==> config.mk <==
export PLATFORM = ihp-sg13g2
export DESIGN_NAME = debug_unit
export DESIGN_NICKNAME = d
export VERILOG_FILES = /design/src/rtl/debug_unit.sv
export SDC_FILE = /design/constraint.sdc
export NUM_CORES = 1
export LEC_CHECK = 0
export BUFFER_PORTS_ARGS = -buffer_cell sg13g2_buf_2
export CORE_MARGIN = 20
export CORE_UTILIZATION = 60
export CTS_CLUSTER_SIZE = 6
export DETAILED_ROUTE_END_ITERATION = 10
export HOLD_SLACK_MARGIN = 0.03
export PLACE_DENSITY = 0.95
export SYNTH_ARGS = -nofsm -noshare
export SYNTH_HDL_FRONTEND = slang
export SYNTH_SLANG_ARGS = --single-unit
==> constraint.sdc <==
create_clock -name i_clk -period 3.2 [get_ports i_clk]
set_input_delay 0.64 -clock i_clk [delete_from_list [all_inputs] [get_ports i_clk]]
set_output_delay 0.64 -clock i_clk [all_outputs]
set_load 0.005 [all_outputs]
==> src/rtl/debug_unit.sv <==
// Byte-command sequencer sitting between a UART byte link and the accumulator CPU:
// loads program memory, gates the CPU clock-enable and reports PC/ACC/cycle count.
module debug_unit #(
  parameter int BITS     = 16,
  parameter int ADDR     = BITS - 5,
  parameter int CNT_BITS = 16
) (
  input  logic            i_clk,
  input  logic            i_rst,
  input  logic [7:0]      i_rx_data,
  input  logic            i_rx_valid,
  output logic [7:0]      o_tx_data,
  output logic            o_tx_start,
  input  logic            i_tx_done,
  output logic            o_cpu_en,
  output logic            o_cpu_rst,
  output logic            o_imem_we,
  output logic [ADDR-1:0] o_imem_addr,
  output logic [BITS-1:0] o_imem_data,
  input  logic [ADDR-1:0] i_pc,
  input  logic [BITS-1:0] i_acc,
  input  logic            i_halt
);

  localparam int OP_W   = BITS - ADDR;
  localparam int REP_W  = 2 * BITS + CNT_BITS;
  localparam int NBYTES = REP_W / 8;
  localparam int IDX_W  = $clog2(NBYTES);
  localparam logic [ADDR-1:0] ADDR_MAX = '1;

  typedef enum logic [2:0] {IDLE, LD_HI, LD_LO, LD_WR, RUN, STEP, TX, TX_WAIT} state_t;

  state_t                state;
  logic [ADDR-1:0]       ld_addr;
  logic [BITS-9:0]       hi_byte;
  logic [CNT_BITS-1:0]   cnt;
  logic [IDX_W-1:0]      byte_idx;
  logic [REP_W-1:0]      snap;
  logic [REP_W-1:0]      report_now;

  function automatic logic [CNT_BITS-1:0] sat_inc(input logic [CNT_BITS-1:0] c);
    return (c == '1) ? c : c + CNT_BITS'(1);
  endfunction

  // A load ends on the HLT word or on the top address; the address never wraps.
  function automatic logic is_last(input logic [BITS-1:0] w, input logic [ADDR-1:0] a);
    return (w[BITS-1 -: OP_W] == '0) || (a == ADDR_MAX);
  endfunction

  function automatic logic [7:0] byte_of(input logic [REP_W-1:0] rep,
                                         input logic [IDX_W-1:0] idx);
    logic [REP_W-1:0] sh;
    sh = rep >> (8 * (NBYTES - 1 - int'(idx)));
    return sh[7:0];
  endfunction

  assign report_now = {{(BITS-ADDR){1'b0}}, i_pc, i_acc, cnt};

  // Combinational so the CPU stops on the very cycle its halt is visible.
  assign o_cpu_en = ((state == RUN) || (state == STEP)) && !i_halt;

  always_ff @(posedge i_clk) begin
    if (i_rst) begin
      state       <= IDLE;
      ld_addr     <= '0;
      hi_byte     <= '0;
      cnt         <= '0;
      byte_idx    <= '0;
      snap        <= '0;
      o_tx_data   <= '0;
      o_tx_start  <= 1'b0;
      o_cpu_rst   <= 1'b0;
      o_imem_we   <= 1'b0;
      o_imem_addr <= '0;
      o_imem_data <= '0;
    end else begin
      o_tx_start <= 1'b0;
      o_cpu_rst  <= 1'b0;
      o_imem_we  <= 1'b0;
      case (state)
        IDLE: if (i_rx_valid) begin
          case (i_rx_data)
            8'h4C: begin state <= LD_HI; ld_addr <= '0; end
            8'h43: state <= RUN;
            8'h53: state <= STEP;
            8'h52: begin o_cpu_rst <= 1'b1; cnt <= '0; end
            default: ;
          endcase
        end
        LD_HI: if (i_rx_valid) begin
          hi_byte <= i_rx_data;
          state   <= LD_LO;
        end
        // Write strobe and the end-of-load CPU reset are registered into the LD_WR cycle.
        LD_LO: if (i_rx_valid) begin
          o_imem_we   <= 1'b1;
          o_imem_addr <= ld_addr;
          o_imem_data <= {hi_byte, i_rx_data};
          if (is_last({hi_byte, i_rx_data}, ld_addr)) begin
            o_cpu_rst <= 1'b1;
            cnt       <= '0;
          end
          state <= LD_WR;
        end
        LD_WR: begin
          if (is_last(o_imem_data, o_imem_addr)) begin
            state <= IDLE;
          end else begin
            ld_addr <= ld_addr + ADDR'(1);
            state   <= LD_HI;
          end
        end
        RUN: begin
          if (i_halt) begin
            byte_idx <= '0;
            state    <= TX;
          end else begin
            cnt <= sat_inc(cnt);
          end
        end
        STEP: begin
          if (!i_halt) cnt <= sat_inc(cnt);
          byte_idx <= '0;
          state    <= TX;
        end
        // Snapshot on the first byte, after any step has landed in PC/ACC.
        TX: begin
          if (byte_idx == '0) begin
            snap      <= report_now;
            o_tx_data <= byte_of(report_now, '0);
          end else begin
            o_tx_data <= byte_of(snap, byte_idx);
          end
          o_tx_start <= 1'b1;
          state      <= TX_WAIT;
        end
        TX_WAIT: if (i_tx_done) begin
          if (byte_idx == IDX_W'(NBYTES - 1)) begin
            state <= IDLE;
          end else begin
            byte_idx <= byte_idx + IDX_W'(1);
            state    <= TX;
          end
        end
        default: state <= IDLE;
      endcase
    end
  end

endmodule

==> results.txt, run 1 <==
run status: finished, violations left
violated checks: max-fanout violations
grt ovf: 0
worst slew pin tran: 0.535 ns
setup TNS: 0 ns
total wire length: 25,100 µm
endpoints failing hold: 0
Initial Utilization: 0.623
number of I/O pins: 79
fillers: 759
H-tree Lvls: 5
Max Fclk: 448 MHz
# DRC: 0
total clock sinks: 119
TritonCTS Buffers: 49
fraction of layout cells with a size suffix above 1: 0.145
Req. time, crit path: 3.50 ns
slew margin rel.: 0.787
YS warnings: 1
Max Cap Viol: 0
final net count: 992
Post-Layout Cell Count: 959
Clk Tree Root Cell: buf_4
vias: 6,072
antenna violations before repair: 0
clk_skew: 0.0107 ns
Metal4 wire len: 2130 µm
via-per-instance ratio: 6.33
core area: 0.0181 mm²
Max Fanout on Critical Path: 8
Yosys reg bits: 119
die width: 177 µm
Clock Latency Late Sink: 0.43 ns
post-CTS resize count: 0
Well Taps: 0
chip height: 177 µm
GPL Wtd Cong: 0.483
Synth cell types: 37
Worst-path clk slew: 0.04 ns
WS Path Type: flop to flop
data arrival time of the worst path: 2.53 ns
final setup violating endpoints: 0
TritonCTS clock tree: built
die footprint: 0.0313 mm²
initial DRC count: 522
remaining antenna violation count: 0
first-pass GRT wire length: 39,000 µm
power per cell area: 244 mW/mm²
nature of the critical path endpoint: flop
Antenna Cells: 0
Metal3 wire length: 9310 µm
Port Buffers: 78
cell count after synthesis: 707
wl on Metal2: 13,600 µm
syn_area_per_cell: 15.9 µm²
placed cells: 901
Slew Viols, Final: 0
hold_buf cts: 0
vias in the first global route: 5,671
Hold Crit Class: flop to flop
Area Growth Syn to Fin: 20.0%
final critical-path required period: 2.23 ns
max-fanout violation count: 1
leakage: 363 nW
first drt pass iteration count: 5
VDD IR max: 2950 µV
Max Root-Sink Buffers: 3
gr usage total: 0.108
most frequent cells in the layout: 168 x nand2_1, 119 x dfrbpq_1, 119 x tiehi
largest net degree at the start of global routing: 17
WL per Instance: 26.2 µm
commonest non-fill, non-tap cell in the layout: nand2_1
register area share after synthesis: 0.517
row cnt: 35
Mapped Area: 0.0113 mm²
hpwl dp: 16,600 µm
postcts setup bufs: 0
CP startpoint kind: flop
RSZ-0062 raised after global routing: false
Final Cycle Share: 0.698
-- cell type report --
type	count	area [µm²]	area share
Tie cell	119	864	0.0639
Timing Repair Buffer	133	1110	0.0818
Clock buffer	49	856	0.0633
Multi-Input combinational cell	509	4700	0.348
Sequential cell	119	5830	0.431
Inverter	21	116	0.00859
Clock inverter	9	49.0	0.00362
-- path summary, 6_finish.rpt --
check | from | to | slack, ns | depth (start not counted)
setup / recovery | state[0]$_SDFFE_PP0P_ | snap[23]$_SDFFE_PP0P_ | 0.97 | 9
hold / removal | o_tx_data[6]$_SDFFE_PP0P_ | o_tx_data[6]$_SDFFE_PP0P_ | 0.30 | 2
setup reg to reg | state[0]$_SDFFE_PP0P_ | snap[23]$_SDFFE_PP0P_ | 0.97 | 9
hold reg to reg | o_tx_data[6]$_SDFFE_PP0P_ | o_tx_data[6]$_SDFFE_PP0P_ | 0.30 | 2
-- worst max-delay path, cell delays in order (launching register included) --
cell	delay [ns]
dfrbpq_1	0.24
buf_1	0.18
nor2b_1	0.35
nand2_1	0.33
or4_1	0.31
buf_1	0.18
buf_1	0.18
buf_1	0.19
nand2_1	0.09
a21oi_1	0.07
-- cell usage after synthesis --
cell,number,area (µm²)
nand2_1,168,1220
dfrbpq_1,119,5830
a21oi_1,108,980
buf_1,37,269
o21ai_1,37,336
nor2_1,35,254
inv_1,20,109
mux2_1,20,363
nor3_1,18,163
nand3_1,17,154
a22oi_1,16,174
and2_1,12,109
nand2b_1,12,109
buf_2,9,81.6
nand4_1,9,98.0
buf_8,8,189
nor2b_1,8,72.6
a221oi_1,7,102
nor4_1,7,76.2
and3_1,5,63.5
nand3b_1,5,63.5
and4_1,3,43.5
nor4_2,3,65.3
or2_1,3,27.2
or3_1,3,38.1
or4_1,3,43.5
a21o_1,2,25.4
and4_2,2,32.7
buf_4,2,29.0
or4_2,2,32.7
a21oi_2,1,14.5
buf_16,1,45.4
inv_2,1,7.26
nor2b_2,1,12.7
nor3_2,1,16.3
or3_2,1,14.5
tiehi,1,7.26
-- where the power goes --
group          switching [mW]  internal (mW)
logic                  0.0495         0.0214
clock network           0.466          0.750
registers            0.000384           2.01
total                   0.515           2.78
-- sequential cells by signal, summed over array words and instances (netlist names) --
register	cells
byte_idx	3
cnt	16
hi_byte	8
ld_addr	11
o_cpu_rst	1
o_imem_addr	11
o_imem_data	16
o_imem_we	1
o_tx_data	8
o_tx_start	1
snap	40
state	3
-- cells by family after synthesis --
family,after synthesis,share of synthesized area
other,1,0.000644
flip-flops,119,0.517
buffers and inverters,78,0.0647
AND/OR/NAND/NOR,318,0.240
AO/OA/AOI/OAI,171,0.145
multiplexers,20,0.0322
-- routing by layer --
metal	vias up	track usage	part of all wire
Metal1	2888	-	-
Metal2	2802	0.309	0.54
Metal3	378	0.140	0.37
Metal4	4	0.00685	0.085
Metal5	-	0	0.00076
-- stage by stage --
step	hold WS (ns)	cell area [µm²]	util	power, mW	setup WS [ns]
floorplan	0.273	12100	-	2.07	1.42
global placement	0.277	12600	0.697	2.10	0.976
detailed placement	0.284	12600	0.697	2.10	0.904
CTS	0.301	13500	0.747	3.29	1.00
global route	0.317	13500	0.747	3.38	0.834
finish	0.296	13500	0.747	3.30	0.966
(Power assumes the default switching activity.)
==> inputs of run 2 (changes only) <==
--- a/config.mk
+++ b/config.mk
@@ -7,11 +7,11 @@
 export LEC_CHECK = 0
 export BUFFER_PORTS_ARGS = -buffer_cell sg13g2_buf_2
 export CORE_MARGIN = 20
-export CORE_UTILIZATION = 60
+export CORE_UTILIZATION = 58
 export CTS_CLUSTER_SIZE = 6
 export DETAILED_ROUTE_END_ITERATION = 10
 export HOLD_SLACK_MARGIN = 0.03
-export PLACE_DENSITY = 0.95
+export PLACE_DENSITY = 0.94
 export SYNTH_ARGS = -nofsm -noshare
 export SYNTH_HDL_FRONTEND = slang
 export SYNTH_SLANG_ARGS = --single-unit
==> constraint.sdc (replaced) <==
create_clock -name i_clk -period 2.3 [get_ports i_clk]
set_input_delay 0.46 -clock i_clk [delete_from_list [all_inputs] [get_ports i_clk]]
set_output_delay 0.46 -clock i_clk [all_outputs]
set_load 0.005 [all_outputs]
==> run 2 against run 1 <==
Sequential power up 40%. Highest routed layer unchanged. Die area up 2.7%. Clock-buffer cell count is the same. The flow still finishes with violations (max-fanout violations). Critical endpoint is now cnt[1]$_SDFFE_PP0P_. Sequential share of layout area down 2.1 points. Clock power increased by 140%. Via count increased by 1.8%. Worst setup slack got worse by 0.51 ns.
==> results.txt, run 2 (synthesis results as in run 1) <==
run status: finished, violations left (unchanged)
violated checks: max-fanout violations (unchanged)
gr usage total: 0.109 (was 0.108)
die footprint: 0.0322 mm² (was 0.0313 mm²)
core area: 0.0189 mm² (was 0.0181 mm²)
number of I/O pins: 79 (unchanged)
Hold Crit Class: input pin to flop (was flop to flop)
Max Cap Viol: 0 (unchanged)
hpwl dp: 16,500 µm (was 16,600 µm)
Max Fclk: 543 MHz (was 448 MHz)
Largest regs: snap: 40 flops, cnt: 16 flops, o_imem_data: 16 flops (unchanged)
final critical-path required period: 1.84 ns (was 2.23 ns)
total wire length: 25,500 µm (was 25,100 µm)
WL per Instance: 26.4 µm (was 26.2 µm)
RSZ-0062 raised after global routing: false (unchanged)
largest net degree at the start of global routing: 17 (unchanged)
power per cell area: 409 mW/mm² (was 244 mW/mm²)
vias in the first global route: 5,949 (was 5,671)
Slew Viols, Final: 0 (unchanged)
data arrival time of the worst path: 2.06 ns (was 2.53 ns)
Biggest register: snap (unchanged)
final net count: 998 (was 992)
postcts setup bufs: 0 (unchanged)
worst slew pin tran: 0.680 ns (was 0.535 ns)
endpoints failing hold: 0 (unchanged)
total clock sinks: 119 (unchanged)
grt ovf: 0 (unchanged)
setup TNS: 0 ns (unchanged)
initial DRC count: 495 (was 522)
post-CTS resize count: 0 (unchanged)
WS Path Type: flop to flop (unchanged)
Max Fanout on Critical Path: 8 (unchanged)
CP peak stage delay: 0.32 ns (was 0.35 ns)
Max Root-Sink Buffers: 3 (unchanged)
Clk Tree Root Cell: buf_8 (was buf_4)
cell breakdown of the critical path: buf_1, or2_1, nor2_1, a221oi_1, or3_2, buf_1, a22oi_1, o21ai_1 (was buf_1, nor2b_1, nand2_1, or4_1, buf_1, buf_1, buf_1, nand2_1, a21oi_1)
nature of the critical path endpoint: flop (unchanged)
fraction of layout cells with a size suffix above 1: 0.146 (was 0.145)
Req. time, crit path: 2.52 ns (was 3.50 ns)
clk_skew: 0.00825 ns (was 0.0107 ns)
Most common cell on crit path: buf_1 (unchanged)
die width: 179 µm (was 177 µm)
antenna violations before repair: 0 (unchanged)
VDD IR max: 4420 µV (was 2950 µV)
Initial Utilization: 0.595 (was 0.623)
first drt pass iteration count: 4 (was 5)
commonest non-fill, non-tap cell in the layout: nand2_1 (unchanged)
worst path bufs/invs: 2 (was 4)
max-fanout violation count: 1 (unchanged)
# DRC: 0 (unchanged)
Area Growth Syn to Fin: 26.3% (was 20.0%)
Largest register FFs: 40 (unchanged)
crit path max-delay cell type: a221oi_1 (was nor2b_1)
Crit path max-delay family: compound AO/OA/AOI/OAI gates (was simple AND/OR/NAND/NOR gates)
Port Buffers: 78 (unchanged)
chip height: 179 µm (was 177 µm)
Final Cycle Share: 0.800 (was 0.698)
leakage: 415 nW (was 363 nW)
TritonCTS Buffers: 49 (unchanged)
Antenna Cells: 0 (unchanged)
via-per-instance ratio: 6.40 (was 6.33)
first-pass GRT wire length: 40,200 µm (was 39,000 µm)
TritonCTS clock tree: built (unchanged)
hold slack: 0.273 ns (was 0.296 ns)
Clock Latency Late Sink: 0.36 ns (was 0.43 ns)
GPL Wtd Cong: 0.465 (was 0.483)
final setup violating endpoints: 0 (unchanged)
CP startpoint kind: flop (unchanged)
Worst-path clk slew: 0.02 ns (was 0.04 ns)
H-tree Lvls: 5 (unchanged)
vias: 6,179 (was 6,072)
hold_buf cts: 0 (unchanged)
most frequent cells in the layout: 168 x nand2_1, 119 x dfrbpq_1, 119 x tiehi (unchanged)
pre-CTS setup slack: 0.437 ns (was 0.904 ns)
remaining antenna violation count: 0 (unchanged)
Well Taps: 0 (unchanged)
Final Worst Setup Slack: 0.460 ns (was 0.966 ns)
row cnt: 36 (was 35)
slew margin rel.: 0.729 (was 0.787)
==> run 2: per-layer routing <==
| metal | global-route usage | vias to the layer above | wire length (µm) | share of wire |
|---|---|---|---|---|
| Metal4 | 0.00696 | 11 | 1860 | 0.073 |
| Metal1 | - | 2902 | - | - |
| Metal2 | 0.303 | 2932 | 13800 | 0.54 |
| Metal5 | 0.000223 | - | 45 | 0.0018 |
| Metal3 | 0.146 | 334 | 9790 | 0.38 |
==> run 2: worst paths after layout <==
check | end | start | depth (start not counted) | slack, ns
worst max-delay path | cnt[1]$_SDFFE_PP0P_ | state[0]$_SDFFE_PP0P_ | 8 | 0.46
worst max register to register | cnt[1]$_SDFFE_PP0P_ | state[0]$_SDFFE_PP0P_ | 8 | 0.46
worst min register to register | o_tx_data[2]$_SDFFE_PP0P_ | o_tx_data[2]$_SDFFE_PP0P_ | 2 | 0.29
worst min-delay path | snap[29]$_SDFFE_PP0P_ | i_acc[13] | 3 | 0.27
==> run 2: per-stage QoR <==
| step | instances | total power [mW] | instance area [µm²] | utilization |
|---|---|---|---|---|
| after floorplan | 825 | 2.88 | 12100 | - |
| final | 965 | 5.82 | 14200 | 0.751 |
| after CTS | 965 | 5.81 | 14200 | 0.751 |
| after detailed placement | 907 | 2.92 | 12700 | 0.669 |
| after global routing | 965 | 5.94 | 14200 | 0.751 |
| after global placement | 907 | 2.91 | 12700 | 0.669 |
==> run 2: where the power goes <==
| group | switching, mW | internal, mW |
|---|---|---|
| Combinational | 0.0702 | 0.0301 |
| Sequential | 0.000593 | 2.81 |
| Clock | 0.840 | 2.07 |
| Total | 0.911 | 4.90 |
==> run 2: worst reg2reg max path, stage delays in order, from the launching register on <==
cell and delay [ns]:
dfrbpq_1 0.28, buf_1 0.19, or2_1 0.20, nor2_1 0.08
a221oi_1 0.32, or3_2 0.25, buf_1 0.16, a22oi_1 0.11
o21ai_1 0.12
==> run 2: layout make-up <==
| cell class | count | area, µm² |
|---|---|---|
| flip-flops and latches | 119 | 5830 |
| fillers | 682 | 4710 |
| multi-input cells | 509 | 4700 |
| clock buffers | 49 | 1500 |
| repair buffers | 139 | 1170 |
| tie cells | 119 | 864 |
| inverters | 21 | 116 |
| clock inverters | 9 | 49.0 |
==> inputs of run 3 (changes only) <==
--- a/config.mk
+++ b/config.mk
@@ -7,11 +7,11 @@
 export LEC_CHECK = 0
 export BUFFER_PORTS_ARGS = -buffer_cell sg13g2_buf_2
 export CORE_MARGIN = 20
-export CORE_UTILIZATION = 58
+export CORE_UTILIZATION = 53
 export CTS_CLUSTER_SIZE = 6
 export DETAILED_ROUTE_END_ITERATION = 10
 export HOLD_SLACK_MARGIN = 0.03
-export PLACE_DENSITY = 0.94
+export PLACE_DENSITY = 0.91
 export SYNTH_ARGS = -nofsm -noshare
 export SYNTH_HDL_FRONTEND = slang
 export SYNTH_SLANG_ARGS = --single-unit
==> constraint.sdc (replaced) <==
create_clock -name i_clk -period 1.6 [get_ports i_clk]
set_input_delay 0.32 -clock i_clk [delete_from_list [all_inputs] [get_ports i_clk]]
set_output_delay 0.32 -clock i_clk [all_outputs]
set_load 0.005 [all_outputs]
==> run 3 against run 2 <==
The flow still finishes with violations (max-fanout violations). Final cell count up 3.2%. Via count up 3.7%. Power up 44%. First-iteration DRC count up 26%. Die area up 7.3%. Clock power up 44%. Sequential cell count unchanged. Worst setup slack worse by 0.35 ns. Clock skew up 0.011 ns. Critical path type unchanged. Highest routed layer unchanged.
==> results.txt, run 3 (synthesis results as in run 1) <==
first drt pass iteration count: 5 (was 4)
# DRC: 0 (unchanged)
H-tree Lvls: 5 (unchanged)
power per cell area: 578 mW/mm² (was 409 mW/mm²)
CP startpoint kind: flop (unchanged)
Largest regs: snap: 40 flops, cnt: 16 flops, o_imem_data: 16 flops (unchanged)
setup TNS: 0 ns (unchanged)
worst slew pin tran: 0.404 ns (was 0.680 ns)
Antenna Cells: 0 (unchanged)
final critical-path required period: 1.49 ns (was 1.84 ns)
first-pass GRT wire length: 41,900 µm (was 40,200 µm)
Final Cycle Share: 0.932 (was 0.800)
die footprint: 0.0345 mm² (was 0.0322 mm²)
endpoints failing hold: 0 (unchanged)
run status: finished, violations left (unchanged)
Max Fclk: 671 MHz (was 543 MHz)
nature of the critical path endpoint: flop (unchanged)
multi-input logic area: 0.00472 mm² (was 0.00470 mm²)
Max Fanout on Critical Path: 8 (unchanged)
TritonCTS clock tree: built (unchanged)
Well Taps: 0 (unchanged)
Hold Crit Class: input pin to flop (unchanged)
Area Growth Syn to Fin: 28.6% (was 26.3%)
Slew Viols, Final: 0 (unchanged)
clk_skew: 0.0191 ns (was 0.00825 ns)
slew margin rel.: 0.839 (was 0.729)
vias: 6,410 (was 6,179)
max-fanout violation count: 1 (unchanged)
gr usage total: 0.106 (was 0.109)
crit path max-delay cell type: dfrbpq_1 (was a221oi_1)
hold slack: 0.129 ns (was 0.273 ns)
Largest register FFs: 40 (unchanged)
VDD IR max: 9780 µV (was 4420 µV)
violated checks: max-fanout violations (unchanged)
GPL Wtd Cong: 0.475 (was 0.465)
fillers: 837 (was 682)
Initial Utilization: 0.554 (was 0.595)
worst path bufs/invs: 2 (unchanged)
core area: 0.0203 mm² (was 0.0189 mm²)
FF-to-FF setup slack: 0.11 ns (was 0.46 ns)
commonest non-fill, non-tap cell in the layout: nand2_1 (unchanged)
largest net degree at the start of global routing: 17 (unchanged)
remaining antenna violation count: 0 (unchanged)
Critical R2R Launch: state[2]$_SDFFE_PP0P_ (was state[0]$_SDFFE_PP0P_)
via-per-instance ratio: 6.44 (was 6.40)
total wire length: 27,300 µm (was 25,500 µm)
total clock sinks: 119 (unchanged)
Clk Tree Root Cell: buf_8 (unchanged)
row cnt: 37 (was 36)
antenna violations before repair: 0 (unchanged)
data arrival time of the worst path: 1.70 ns (was 2.06 ns)
chip height: 186 µm (was 179 µm)
CP Launch Point: state[2]$_SDFFE_PP0P_ (was state[0]$_SDFFE_PP0P_)
WS Path Type: flop to flop (unchanged)
Max Root-Sink Buffers: 3 (unchanged)
most frequent cells in the layout: 168 x nand2_1, 119 x tiehi, 118 x dfrbpq_1 (was 168 x nand2_1, 119 x dfrbpq_1, 119 x tiehi)
CP peak stage delay: 0.25 ns (was 0.32 ns)
WL per Instance: 27.4 µm (was 26.4 µm)
TritonCTS Buffers: 49 (unchanged)
Max Cap Viol: 0 (unchanged)
number of I/O pins: 79 (unchanged)
vias in the first global route: 6,084 (was 5,949)
Clock Latency Late Sink: 0.37 ns (was 0.36 ns)
RSZ-0062 raised after global routing: false (unchanged)
leakage: 477 nW (was 415 nW)
Hold Startpoint: i_acc[10] (was i_acc[13])
die width: 186 µm (was 179 µm)
Final Power: 8.37 mW (was 5.82 mW)
Crit path max-delay family: simple AND/OR/NAND/NOR gates (was compound AO/OA/AOI/OAI gates)
grt ovf: 0 (unchanged)
cell breakdown of the critical path: buf_1, inv_1, a22oi_1, nor2_1, nor3_2, nand2_1, a221oi_1 (was buf_1, or2_1, nor2_1, a221oi_1, or3_2, buf_1, a22oi_1, o21ai_1)
Req. time, crit path: 1.81 ns (was 2.52 ns)
fraction of layout cells with a size suffix above 1: 0.154 (was 0.146)
register area: 0.00583 mm² (about the same)
Port Buffers: 78 (unchanged)
initial DRC count: 626 (was 495)
hpwl dp: 17,100 µm (was 16,500 µm)
final net count: 1,029 (was 998)
Worst-path clk slew: 0.02 ns (about the same)
final setup violating endpoints: 0 (unchanged)
Biggest register: snap (unchanged)
[run 3: per-layer routing]
layer | wire (µm) | track usage | vias to the layer above
Metal5 | 68 | 0 | -
Metal4 | 2900 | 0.0129 | 13
Metal3 | 10100 | 0.138 | 472
Metal1 | - | - | 2977
Metal2 | 14200 | 0.292 | 2948
[run 3: worst min-delay path: cells and delay by family]
family                 cells  cell delay, ns
AND/OR/NAND/NOR            1            0.03
AO/OA/AOI/OAI              1            0.05
buffers and inverters      1            0.06
[run 3: per-stage QoR]
step	util	std cells	cell area [µm²]	worst slack [ns]
6_report	0.713	996	14500	0.109
5_1_grt	0.713	996	14500	0.0229
4_1_cts	0.710	992	14400	0.0708
3_5_place_dp	0.634	934	12900	-0.0594
3_3_place_gp	0.634	934	12900	0.0156
2_1_floorplan	-	825	12100	0.144
[run 3: power by group]
| group | internal, mW | total (mW) | switching, mW |
|---|---|---|---|
| combinational | 0.0460 | 0.150 | 0.104 |
| clock | 2.97 | 4.19 | 1.21 |
| sequential | 4.03 | 4.03 | 0.000799 |
[run 3: cell type report]
| class | instances | area share |
|---|---|---|
| clock buffers | 49 | 0.104 |
| clock inverters | 9 | 0.00338 |
| inverters | 21 | 0.00801 |
| multi-input cells | 509 | 0.325 |
| flip-flops and latches | 119 | 0.402 |
| tie cells | 119 | 0.0596 |
| repair buffers | 170 | 0.0975 |
[run 3: path summary, 6_finish.rpt]
kind | cells past startpoint | to
worst max-delay path | 7 | state[1]$_SDFFE_PP0P_
worst min-delay path | 3 | snap[26]$_SDFFE_PP0P_
worst max register to register | 7 | state[1]$_SDFFE_PP0P_
worst min register to register | 2 | o_imem_data[10]$_SDFFE_PP0P_
[run 3: repair_timing]
action	4_1_cts	5_1_grt
setup endpoints to repair	0	37
hold buffers	0	0
resized for setup	0	4
setup buffers	0	4
